$ cat src/rtl/cpu_clk_ctrl.sv
// PHI2 clock generator for the 6502: divides clk_in by DIV and supports
// free-run, halt and single-step, with wait-state stretching of the high phase.
module cpu_clk_ctrl #(
  parameter int unsigned DIV          = 12,
  parameter bit          RUN_ON_RESET = 1'b1
) (
  input  logic       clk_in,
  input  logic       reset,
  input  logic       run,
  input  logic       step,
  input  logic       stretch_req,
  input  logic [3:0] wait_cycles,
  output logic       phi2,
  output logic       phi2_rise,
  output logic       phi2_fall,
  output logic       halted
);

  localparam int unsigned CW = $clog2(DIV);
  localparam logic [CW-1:0] PRE_RISE = CW'(DIV / 2 - 1);
  localparam logic [CW-1:0] LAST     = CW'(DIV - 1);

  typedef enum logic [1:0] {
    S_RUN,
    S_HALT,
    S_STEP
  } state_t;

  state_t        state_q, state_d;
  logic [CW-1:0] cnt_q, cnt_d;
  logic [3:0]    wcnt_q, wcnt_d;
  logic          phi2_q, phi2_d;
  logic          rise_q, rise_d;
  logic          fall_q, fall_d;
  logic          halted_q, halted_d;

  always_ff @(posedge clk_in) begin
    if (reset) begin
      state_q  <= RUN_ON_RESET ? S_RUN : S_HALT;
      cnt_q    <= '0;
      wcnt_q   <= '0;
      phi2_q   <= 1'b0;
      rise_q   <= 1'b0;
      fall_q   <= 1'b0;
      halted_q <= !RUN_ON_RESET;
    end else begin
      state_q  <= state_d;
      cnt_q    <= cnt_d;
      wcnt_q   <= wcnt_d;
      phi2_q   <= phi2_d;
      rise_q   <= rise_d;
      fall_q   <= fall_d;
      halted_q <= halted_d;
    end
  end

  always_comb begin
    state_d  = state_q;
    cnt_d    = cnt_q;
    wcnt_d   = wcnt_q;
    phi2_d   = phi2_q;
    rise_d   = 1'b0;
    fall_d   = 1'b0;
    halted_d = halted_q;

    case (state_q)
      S_RUN, S_STEP: begin
        // rise_q marks the first high cycle, the only one that samples stretch
        if (rise_q) begin
          wcnt_d = stretch_req ? wait_cycles : '0;
        end
        if (cnt_q == LAST) begin
          if (wcnt_q != '0) begin
            wcnt_d = wcnt_q - 4'd1;
          end else begin
            cnt_d  = '0;
            phi2_d = 1'b0;
            fall_d = 1'b1;
            if (run) begin
              state_d  = S_RUN;
              halted_d = 1'b0;
            end else begin
              state_d  = S_HALT;
              halted_d = 1'b1;
            end
          end
        end else begin
          cnt_d = cnt_q + 1'b1;
          if (cnt_q == PRE_RISE) begin
            phi2_d = 1'b1;
            rise_d = 1'b1;
          end
        end
      end
      default: begin
        cnt_d    = '0;
        wcnt_d   = '0;
        phi2_d   = 1'b0;
        halted_d = 1'b1;
        if (run) begin
          state_d  = S_RUN;
          halted_d = 1'b0;
        end else if (step) begin
          state_d  = S_STEP;
          halted_d = 1'b0;
        end
      end
    endcase
  end

  assign phi2      = phi2_q;
  assign phi2_rise = rise_q;
  assign phi2_fall = fall_q;
  assign halted    = halted_q;

endmodule

$ cat config.mk
export PLATFORM = ihp-sg13g2
export DESIGN_NAME = cpu_clk_ctrl
export DESIGN_NICKNAME = d
export VERILOG_FILES = /design/src/rtl/cpu_clk_ctrl.sv
export SDC_FILE = /design/constraint.sdc
export NUM_CORES = 1
export LEC_CHECK = 0
export ABC_CLOCK_PERIOD_IN_PS = 1200
export BUFFER_PORTS_ARGS = -buffer_cell sg13g2_buf_2
export CAP_MARGIN = 20
export CORE_AREA = 18 18 81 84
export CTS_CLUSTER_SIZE = 4
export DETAILED_ROUTE_END_ITERATION = 10
export DIE_AREA = 0 0 99 102
export PLACE_DENSITY = 0.59
export SKIP_LAST_GASP = 1
export SLEW_MARGIN = 15
export SYNTH_ARGS = -nofsm -noshare
export SYNTH_HDL_FRONTEND = slang
export SYNTH_SLANG_ARGS = --single-unit
$ cat constraint.sdc
create_clock -name clk_in -period 1.2 [get_ports clk_in]
set_input_delay 0.24 -clock clk_in [delete_from_list [all_inputs] [get_ports clk_in]]
set_output_delay 0.24 -clock clk_in [all_outputs]
set_load 0.005 [all_outputs]
**Yosys cells after proc, flatten, opt, wreduce, memory -nomap -nowiden**

Cells that the tools add are included.

- Add/sub/neg operators: 2
- Eq/ne operators: 6
- Multiplexer cells: 23
- Bitwise gates (word level): 2
- Reduce and logical (&&, ||, !) cells: 11

Operators with widths:

| cell | count |
|---|---|
| 4-bit 2-to-1 mux | 6 |
| 1-bit 2-to-1 mux | 12 |
| 2-bit 2-to-1 mux | 5 |
| 2-bit inequality test (second input constant) | 3 |
| 3-bit OR reduction | 2 |
| 4-bit by 1-bit adder with 4-bit output (second input constant) | 1 |
| 4-bit by 3-bit == test with 1-bit output (second input constant) | 1 |
| 4-bit == test (second input constant) | 1 |
| 2-bit AND reduction | 2 |
| 4-bit nonzero test | 1 |
| 2-bit OR reduction | 2 |
| 4-bit by 1-bit subtractor with 4-bit output (second input constant) | 1 |
| 3-bit AND reduction | 1 |
| 3-bit nonzero test | 1 |
| 2-bit == test (second input constant) | 1 |
| 2-bit logical NOT | 1 |
| 1-bit inverter | 2 |
| 2-bit nonzero test | 1 |

- Register bits after elaboration: 14
- Input port bits: 9
- Logic and storage cells: 51

**Longest topological paths before layout**

Gate-level depths: netlist of run 1.

- Word-level depth: 4
- Depth in mapped cells: 6
- Depth with buffers taken out: 4

**Least setup slack after synthesis of run 1**

OpenSTA, ideal clock, no wires.

- Path type: reg2reg
- Start point: register wcnt_q[0]
- End point: register wcnt_q[0]
- Library setup time: 0.124 ns
- Arrival: 0.804 ns
- Required time: 1.076 ns
- Setup slack: 0.271 ns
- Cell stages (with the launch flop): 6
- Buffers on the path: 1
- Cells stage by stage: dfrbpq_1 nor4_2 nand3b_1 buf_4 mux2_1 a21oi_1

- Word-level cells in the longest chain between the ends: 3

RTL lines:

| item | line | text |
|---|---|---|
| from (decl) | 31 | `logic [3:0] wcnt_q, wcnt_d;` |
| from (signal assigned) | 49 | `wcnt_q <= wcnt_d;` |
| 4-bit by 1-bit subtractor with 4-bit output, or another cell as far along | 74 | `wcnt_d = wcnt_q - 4'd1;` |
| 4-bit 2-to-1 mux | 73 | `if (wcnt_q != '0) begin` |
| 4-bit 2-to-1 mux * | 72 | `if (cnt_q == LAST) begin` |

Mark *: on every way between the ends. The rest lies on a longest branch, timed or not.
A chain may end at the register's enable or synchronous reset.

**Worst setup path after layout of run 1**

- Start point: register wcnt_q[0]
- End point: register wcnt_q[3]

- Word-level cells in the longest chain between the ends: 3

RTL lines:

| item | line |
|---|---|
| 4-bit by 1-bit subtractor with 4-bit output / 4-bit nonzero test (equally long branches) | 74, 73 |
| 4-bit 2-to-1 mux * | 73 |
| 4-bit 2-to-1 mux * | 72 |

Marked as above.

==> results.sh, run 1 <==
export IMPL_first_pass_iters=4
export IMPL_synth_most_common_cell="dfrbpq_1"
export IMPL_end_kind="flop"
export IMPL_ir_drop_v=0.00277
export IMPL_muxShareOfSynthArea=0.0573
export IMPL_synth_simple_area_share=0.259
export IMPL_reg2reg_to="wcnt_q[3]"
export IMPL_clk_latency_ns=0.18
export IMPL_die_h_um=102
export IMPL_ys_warn_count=1
export IMPL_drv_fanout=0
export IMPL_holdBufCountCts=0
export IMPL_grt_overflow=0
export IMPL_initial_core_util=0.316
export IMPL_total_power_uw=773
export IMPL_nets=113
export IMPL_dp_cells=96
export IMPL_numCtsBuffers=3
export IMPL_synth_top_area_share=0.503
export IMPL_clock_fmax_mhz=929
export IMPL_finalCritPeriodShare=0.897
export IMPL_fp_dieArea_sq_um=10100
export IMPL_area_growth_pct=19.6
export IMPL_wirelength_um=2030
export IMPL_fin_crit_ns=1.08
export IMPL_timing_critical_path_cells="nor4_2 > nand3b_1 > buf_4 > buf_1 > nand4_1 > o21ai_1"
export IMPL_ctsResizeCount=0
export IMPL_num_vias=576
export IMPL_tightest_slew_ns=0.307
export IMPL_pre_cts_slack_ns=0.0902
export IMPL_dieWidth_um=99
export IMPL_synth_compound_area_frac=0.136
export IMPL_ff2ff_setup_slack_ns=0.12
export IMPL_synth_cell_types=30
export IMPL_synth_top_cell_by_area="dfrbpq_1"
export IMPL_drv_cap=0
export IMPL_synth_comb_area_leader="simple AND/OR/NAND/NOR gates"
export IMPL_insertedDiodeCount=0
export IMPL_stdcell_count=103
export IMPL_hold_end="state_q[0]"
export IMPL_max_stage_delay_ns=0.24
export IMPL_yosysSeqAreaShare=0.503
export IMPL_syn_area_per_cell_sq_um=17.6
export IMPL_hp_start="run"
export IMPL_post_cts_setup_buffers=0
export IMPL_synthTopCellsByArea="dfrbpq_1 50%, mux2_1 5.7%, o21ai_1 5.0%, a21oi_1 3.6%, nand2_1 2.9%"
export IMPL_post_route_cell_area_sq_um=1520
export IMPL_setup_ws_ns=0.124
export IMPL_antenna_found_initial=0
export IMPL_grt_pass1_wl_um=3380
export IMPL_rows=17
export IMPL_hold_violations=0
export IMPL_synth_area_sq_um=1270
export IMPL_fin_setup_tns_ns=0
export IMPL_cts_sink_count=13
export IMPL_p_leak_nw=160
export IMPL_ant_nets=0
export IMPL_grt_pass1_vias=579
export IMPL_syn_instance_count=72
export IMPL_critPathKind="flop to flop"
export IMPL_setup_viol=0
export IMPL_port_buffers=12
export IMPL_cts_tree="done"
export IMPL_grtUsageTotal=0.0309
export IMPL_pin_count=13
export IMPL_start_kind="flop"
export IMPL_min_path_cells=2
export IMPL_wl_per_cell_um=19.7
export IMPL_drive_above_1_share=0.204
export IMPL_dp_hpwl_um=1620
export IMPL_worstHoldPathType="primary input to flop"
export IMPL_crit_slowest_cell="dfrbpq_1"
export IMPL_synth_xor_area_frac=0.0115
export IMPL_skew_ns=0.00772
export IMPL_synth_seq_cells=13
export IMPL_h_tree_depth=1
export IMPL_via_per_inst=5.59
export IMPL_drtIter0Drc=41
export IMPL_r2r_cells=6
export IMPL_crit_arrival_ns=1.12
export IMPL_rsz0062_at_grt="false"
export IMPL_path_clk_slew_ns=0.08
export IMPL_status="finished, final reports clean"
export IMPL_power_density_nw_per_um2=510
export IMPL_yosys_top_cells_count="13 x dfrbpq_1, 7 x o21ai_1, 5 x a21oi_1, 5 x nand2_1, 5 x nor2_1"
export IMPL_grt_max_degree=9
export IMPL_postPlaceCellArea_sq_um=1450
export IMPL_cts_root_buf="buf_2"
export IMPL_r2r_start="wcnt_q[0]"
export IMPL_critPathMaxFanout=6
export IMPL_drv_slew=0
export IMPL_core_area_sq_um=4010
export IMPL_clock_path_buffers=2
export IMPL_cp_required_ns=1.25
export IMPL_tapCellCount=0
export IMPL_drc_errors=0
export IMPL_slew_headroom=0.877
export IMPL_gp_congestion=0.487
export IMPL_ys_flop_type="dfrbpq_1"
report_power, final:
group          switching (mW)  internal, mW  total [mW]
combinational          0.0213        0.0163      0.0376
clock                  0.0872        0.0528       0.140
sequential            0.00526         0.590       0.595
total                   0.114         0.659       0.773
kinds of logic (layout without fill, tap and decap cells):
| group | count (synthesis) | count (layout) |
|---|---|---|
| flops | 13 | 13 |
| buf+inv | 4 | 23 |
| other cells | 1 | 13 |
| xor+xnor | 1 | 1 |
| compound gates | 17 | 17 |
| simple gates | 32 | 32 |
| mux | 4 | 4 |
area by class of cell:
| cell class | count | area, sq um |
|---|---|---|
| clock buffer | 3 | 27.2 |
| clock inverter | 1 | 5.44 |
| fill | 262 | 2490 |
| inverter | 2 | 10.9 |
| multi-input combinational | 54 | 588 |
| sequential | 13 | 637 |
| tie | 13 | 94.3 |
| timing repair buffer | 17 | 152 |
sequential cells by signal, summed over array words and instances (netlist names):
signal     flops
cnt_q          4
halted         1
phi2           1
phi2_fall      1
phi2_rise      1
state_q        1
wcnt_q         4
through the flow:
| stage | util | hold slack, ns |
|---|---|---|
| floorplan | - | 0.277 |
| global placement | 0.362 | 0.287 |
| detailed placement | 0.362 | 0.295 |
| CTS | 0.371 | 0.180 |
| global route | 0.378 | 0.169 |
| finish | 0.378 | 0.189 |
layout by cell type (no fill, tap or decap), types with 2 or more instances in the layout:
cell and n:
buf_2 15, dfrbpq_1 13, tiehi 13, o21ai_1 7, nand2_1 5, nor2_1 5, a21oi_1 5, mux2_1 4
buf_1 4, inv_1 3, nor2b_1 2, and2_1 2, and4_1 2, a22oi_1 2, or2_1 2, nand3_1 2
nand3b_1 2, nand4_1 2
worst max-delay path by stage:
| stage | depth (start not counted) | start | slack, ns | to |
|---|---|---|---|---|
| 4_1_cts | 4 | cnt_q[0] | 0.06 | wcnt_q[0] |
| 2_1_floorplan | 5 | wcnt_q[0] | 0.27 | wcnt_q[0] |
| 3_5_place_dp | 4 | cnt_q[0] | 0.09 | wcnt_q[0] |
| 3_3_place_gp | 4 | cnt_q[0] | 0.08 | wcnt_q[0] |
| 5_1_grt | 6 | wcnt_q[0] | 0.04 | wcnt_q[3] |
| 6_report | 6 | wcnt_q[0] | 0.12 | wcnt_q[3] |
critical path, delay by kind of cell, from the launching register on:
family                 cells  cell delay [ns]
and+or+nand+nor            3             0.46
AOI/OAI and AO/OA          1             0.06
buffers and inverters      2             0.18
DFF                        1             0.24
routing by layer:
| layer | part of all wire | wire length (um) | vias to the layer above | track usage |
|---|---|---|---|---|
| Metal4 | 0.016 | 32 | 0 | 0 |
| Metal3 | 0.47 | 958 | 12 | 0.0517 |
| Metal2 | 0.51 | 1040 | 248 | 0.0738 |
| Metal1 | - | - | 316 | - |
| Metal5 | 0 | 0 | - | 0 |
Power figures use the tool's default switching activity.
==> run 2: changes to the inputs <==
--- a/config.mk
+++ b/config.mk
@@ -13,6 +13,7 @@
 export DETAILED_ROUTE_END_ITERATION = 10
 export DIE_AREA = 0 0 99 102
 export PLACE_DENSITY = 0.59
+export REMOVE_ABC_BUFFERS = 1
 export SKIP_LAST_GASP = 1
 export SLEW_MARGIN = 15
 export SYNTH_ARGS = -nofsm -noshare
==> results.sh, run 2 (same netlist as run 1, synthesis figures left out) <==
export IMPL_critPathMaxFanout=6
export IMPL_critPathKind="flop to flop"
export IMPL_slew_headroom=0.881
export IMPL_grtUsageTotal=0.0308
export IMPL_hp_start="run"
export IMPL_wl_metal3_um=901
export IMPL_pwr_share_comb=0.048
export IMPL_grt_pass1_wl_um=3310
export IMPL_r2r_start="wcnt_q[0]"
export IMPL_fp_dieArea_sq_um=10100
export IMPL_post_cts_setup_buffers=0
export IMPL_ctsResizeCount=0
export IMPL_port_buffers=12
export IMPL_cp_required_ns=1.25
export IMPL_final_util=0.374
export IMPL_grt_overflow=0
export IMPL_cts_root_buf="buf_2"
export IMPL_p_switching_uw=113
export IMPL_timing_critical_path_cells="nor4_2 > nand3b_1 > buf_4 > mux2_1 > a21oi_1"
export IMPL_p_clk_frac=0.181
export IMPL_skew_ns=0.00298
export IMPL_dieWidth_um=99
export IMPL_dp_hpwl_um=1630
export IMPL_numCtsBuffers=3
export IMPL_worstHoldPathType="primary input to flop"
export IMPL_insertedDiodeCount=0
export IMPL_via_per_inst=5.41
export IMPL_drv_slew=0
export IMPL_final_seq_area_sq_um=637
export IMPL_crit_slowest_cell="dfrbpq_1"
export IMPL_path_depth=5
export IMPL_gp_congestion=0.488
export IMPL_cts_tree="done"
export IMPL_die_h_um=102
export IMPL_path_clk_slew_ns=0.07
export IMPL_max_stage_delay_ns=0.24
export IMPL_tightest_slew_ns=0.297
export IMPL_swShare=0.147
export IMPL_cp_top_family="simple AND/OR/NAND/NOR gates"
export IMPL_p_leak_nw=159
export IMPL_num_vias=546
export IMPL_crit_arrival_ns=1.09
export IMPL_n_fill_cell=273
export IMPL_first_pass_iters=4
export IMPL_clock_path_buffers=2
export IMPL_final_cell_mix="15 x buf_2, 13 x dfrbpq_1, 13 x tiehi"
export IMPL_end_kind="flop"
export IMPL_fin_crit_ns=1.03
export IMPL_antenna_found_initial=0
export IMPL_clk_latency_ns=0.17
export IMPL_r2r_cells=5
export IMPL_finalCritPeriodShare=0.862
export IMPL_layout_commonest_cell="buf_2"
export IMPL_seqPwrFrac=0.771
export IMPL_initial_core_util=0.316
export IMPL_min_path_cells=2
export IMPL_rsz0062_at_grt="false"
export IMPL_h_tree_depth=1
export IMPL_grt_pass1_vias=558
export IMPL_drtIter0Drc=47
export IMPL_clock_fmax_mhz=967
export IMPL_area_growth_pct=18.5
export IMPL_tapCellCount=0
export IMPL_holdBufCountCts=0
export IMPL_wl_metal4_um=41
export IMPL_drc_errors=0
export IMPL_setup_viol=0
export IMPL_drive_above_1_share=0.208
export IMPL_start_kind="flop"
export IMPL_wirelength_um=1990
export IMPL_fin_setup_tns_ns=0
export IMPL_core_area_sq_um=4010
export IMPL_nets=111
export IMPL_pin_count=13
export IMPL_status="finished, final reports clean"
export IMPL_path_buf_inv=1
export IMPL_multi_input_area_sq_um=588
export IMPL_drt_metal2_wl_um=1040
export IMPL_cp_startpoint="wcnt_q[0]"
export IMPL_p_int_uw=659
export IMPL_drv_fanout=0
export IMPL_drv_cap=0
export IMPL_wl_per_cell_um=19.7
export IMPL_ir_drop_v=0.00287
export IMPL_rows=17
export IMPL_cts_sink_count=13
export IMPL_highest_layer="Metal4"
export IMPL_power_density_nw_per_um2=514
export IMPL_top_regs="cnt_q: 4 flops, wcnt_q: 4 flops"
export IMPL_grt_max_degree=9
export IMPL_ant_nets=0
export IMPL_hold_violations=0
==> run 2: changes by cell type in the layout (fill, tap and decap cells not counted) <==
| cell | change |
|---|---|
| buf_1 | -2 |
==> run 2: routing by layer <==
layer   vias to the layer above  GRT usage
Metal5                        -          0
Metal4                        0          0
Metal3                        8     0.0498
Metal2                      224     0.0757
Metal1                      314          -
==> run 2: power groups by stage <==
| stage | registers (mW) | logic, mW | clock network [mW] |
|---|---|---|---|
| 5_1_grt | 0.593 | 0.0422 | 0.166 |
| 3_3_place_gp | 0.608 | 0.0365 | 0 |
| 6_report | 0.595 | 0.0369 | 0.140 |
| 3_5_place_dp | 0.608 | 0.0367 | 0 |
| 4_1_cts | 0.594 | 0.0368 | 0.150 |
| 2_1_floorplan | 0.606 | 0.0209 | 0 |
==> run 2: path summary, 6_finish.rpt <==
kind                 to  slack (ns)
max reg2reg   wcnt_q[0]        0.17
max           wcnt_q[0]        0.17
min reg2reg        phi2        0.30
min          state_q[0]        0.20
==> run 2: final cells by class <==
type	count	share of cell area
Multi-Input combinational cell	54	0.392
Inverter	2	0.00726
Clock inverter	1	0.00363
Timing Repair Buffer	15	0.0919
Sequential cell	13	0.424
Clock buffer	3	0.0181
Tie cell	13	0.0629
==> run 2: per-stage QoR <==
| stage | instances | cell area [sq um] | setup WS, ns | power (mW) | hold WS [ns] |
|---|---|---|---|---|---|
| after global placement | 95 | 1450 | 0.0992 | 0.644 | 0.287 |
| after global routing | 101 | 1500 | 0.0589 | 0.801 | 0.175 |
| after CTS | 99 | 1480 | 0.0696 | 0.780 | 0.188 |
| after floorplan | 82 | 1330 | 0.275 | 0.627 | 0.277 |
| final | 101 | 1500 | 0.166 | 0.772 | 0.199 |
| after detailed placement | 95 | 1450 | 0.0903 | 0.644 | 0.283 |
==> run 3: changes to the inputs <==
--- a/config.mk
+++ b/config.mk
@@ -12,7 +12,7 @@
 export CTS_CLUSTER_SIZE = 4
 export DETAILED_ROUTE_END_ITERATION = 10
 export DIE_AREA = 0 0 99 102
-export PLACE_DENSITY = 0.59
+export PLACE_DENSITY = 0.49
 export REMOVE_ABC_BUFFERS = 1
 export SKIP_LAST_GASP = 1
 export SLEW_MARGIN = 15
==> results.sh, run 3 (same netlist as run 1, synthesis figures left out) <==
export IMPL_hp_start="run"
export IMPL_fin_setup_tns_ns=0
export IMPL_finalCritPeriodShare=0.880
export IMPL_reg2reg_to="wcnt_q[1]"
export IMPL_area_growth_pct=18.5
export IMPL_start_kind="flop"
export IMPL_dieWidth_um=99
export IMPL_post_route_cell_area_sq_um=1500
export IMPL_dp_hpwl_um=1640
export IMPL_drv_slew=0
export IMPL_grt_pass1_wl_um=3380
export IMPL_cts_tree="done"
export IMPL_ff2ff_setup_slack_ns=0.14
export IMPL_worstHoldPathType="primary input to flop"
export IMPL_skew_ns=0.000452
export IMPL_cts_sink_count=13
export IMPL_grt_overflow=0
export IMPL_wl_metal3_um=872
export IMPL_p_clk_frac=0.181
export IMPL_path_buf_inv=1
export IMPL_crit_arrival_ns=1.11
export IMPL_layout_commonest_cell="buf_2"
export IMPL_rsz0062_at_grt="false"
export IMPL_die_h_um=102
export IMPL_numCtsBuffers=3
export IMPL_via_per_inst=5.36
export IMPL_final_cell_mix="15 x buf_2, 13 x dfrbpq_1, 13 x tiehi"
export IMPL_tapCellCount=0
export IMPL_port_buffers=12
export IMPL_p_switching_uw=113
export IMPL_end_kind="flop"
export IMPL_clock_fmax_mhz=947
export IMPL_p_leak_nw=160
export IMPL_final_util=0.374
export IMPL_cp_top_family="simple AND/OR/NAND/NOR gates"
export IMPL_holdBufCountCts=0
export IMPL_timing_critical_path_cells="nor4_2 > nand3b_1 > buf_1 > mux2_1 > o21ai_1"
export IMPL_core_area_sq_um=4010
export IMPL_wirelength_um=2030
export IMPL_r2r_start="wcnt_q[0]"
export IMPL_power_density_nw_per_um2=514
export IMPL_wl_metal4_um=11
export IMPL_rows=17
export IMPL_crit_slowest_cell="dfrbpq_1"
export IMPL_tightest_slew_ns=0.232
export IMPL_drive_above_1_share=0.196
export IMPL_path_clk_slew_ns=0.07
export IMPL_grt_pass1_vias=575
export IMPL_gp_congestion=0.451
export IMPL_clk_latency_ns=0.17
export IMPL_ctsResizeCount=0
export IMPL_setup_viol=0
export IMPL_status="finished, final reports clean"
export IMPL_cp_required_ns=1.25
export IMPL_drv_fanout=0
export IMPL_slew_headroom=0.907
export IMPL_grt_max_degree=9
export IMPL_nets=112
export IMPL_pin_count=13
export IMPL_drv_cap=0
export IMPL_initial_core_util=0.316
export IMPL_first_pass_iters=4
export IMPL_setup_ws_ns=0.144
export IMPL_drt_metal2_wl_um=1140
export IMPL_min_path_cells=2
export IMPL_pre_cts_slack_ns=0.128
export IMPL_clock_path_buffers=2
export IMPL_grtUsageTotal=0.0314
export IMPL_fin_crit_ns=1.06
export IMPL_drc_errors=0
export IMPL_top_regs="cnt_q: 4 flops, wcnt_q: 4 flops"
export IMPL_wl_per_cell_um=19.9
export IMPL_seqPwrFrac=0.771
export IMPL_cts_root_buf="buf_2"
export IMPL_r2r_cells=5
export IMPL_antenna_found_initial=0
export IMPL_num_vias=547
export IMPL_hold_violations=0
export IMPL_critPathMaxFanout=6
export IMPL_insertedDiodeCount=0
export IMPL_swShare=0.146
export IMPL_ir_drop_v=0.00206
export IMPL_critPathKind="flop to flop"
export IMPL_hold_end="state_q[0]"
export IMPL_total_power_uw=772
export IMPL_ant_nets=0
export IMPL_h_tree_depth=1
export IMPL_postPlaceCellArea_sq_um=1450
export IMPL_p_int_uw=659
export IMPL_post_cts_setup_buffers=0
export IMPL_pwr_share_comb=0.049
export IMPL_max_stage_delay_ns=0.24
export IMPL_drtIter0Drc=58
export IMPL_fp_dieArea_sq_um=10100
## run 3: cell count changes in the layout (fill, tap and decap cells not counted)
cell   change
buf_1      +2
buf_4      -1
## run 3: worst reg2reg max path, stage by stage, from the launching register on
cell      delay, ns
dfrbpq_1       0.24
nor4_2         0.22
nand3b_1       0.13
buf_1          0.13
mux2_1         0.19
o21ai_1        0.04
## run 3: power groups by stage
stage | Sequential, mW | Clock [mW] | Combinational (mW)
2_1_floorplan | 0.606 | 0 | 0.0209
3_3_place_gp | 0.607 | 0 | 0.0373
3_5_place_dp | 0.607 | 0 | 0.0375
4_1_cts | 0.593 | 0.149 | 0.0376
5_1_grt | 0.592 | 0.168 | 0.0436
6_report | 0.595 | 0.139 | 0.0376
## run 3: per-layer routing
metal   track usage  vias up  share of wire
Metal5            0        -              0
Metal2       0.0757      228           0.56
Metal1            -      315              -
Metal4            0        0         0.0054
Metal3       0.0520        4           0.43
## run 3: worst max path at each step
stage | startpoint | endpoint | slack, ns | cells after the start
final | wcnt_q[0] | wcnt_q[1] | 0.14 | 5
after global routing | wcnt_q[3] | wcnt_q[0] | 0.04 | 5
after CTS | cnt_q[0] | wcnt_q[0] | 0.1 | 4
after detailed placement | cnt_q[0] | wcnt_q[0] | 0.13 | 4
after global placement | cnt_q[0] | wcnt_q[0] | 0.1 | 4
after floorplan | cnt_q[0] | wcnt_q[0] | 0.28 | 4
## run 3: layout make-up
class / count / area (sq um)
clock inverters: 1 / 5.44
clock buffers: 3 / 27.2
fillers: 268 / 2510
flip-flops and latches: 13 / 637
repair buffers: 16 / 138
tie cells: 13 / 94.3
multi-input cells: 54 / 588
inverters: 2 / 10.9
## run 3: through the flow
stage	hold slack (ns)	instances
final	0.195	102
after global routing	0.169	102
after CTS	0.182	99
after detailed placement	0.283	95
after floorplan	0.277	82
after global placement	0.283	95
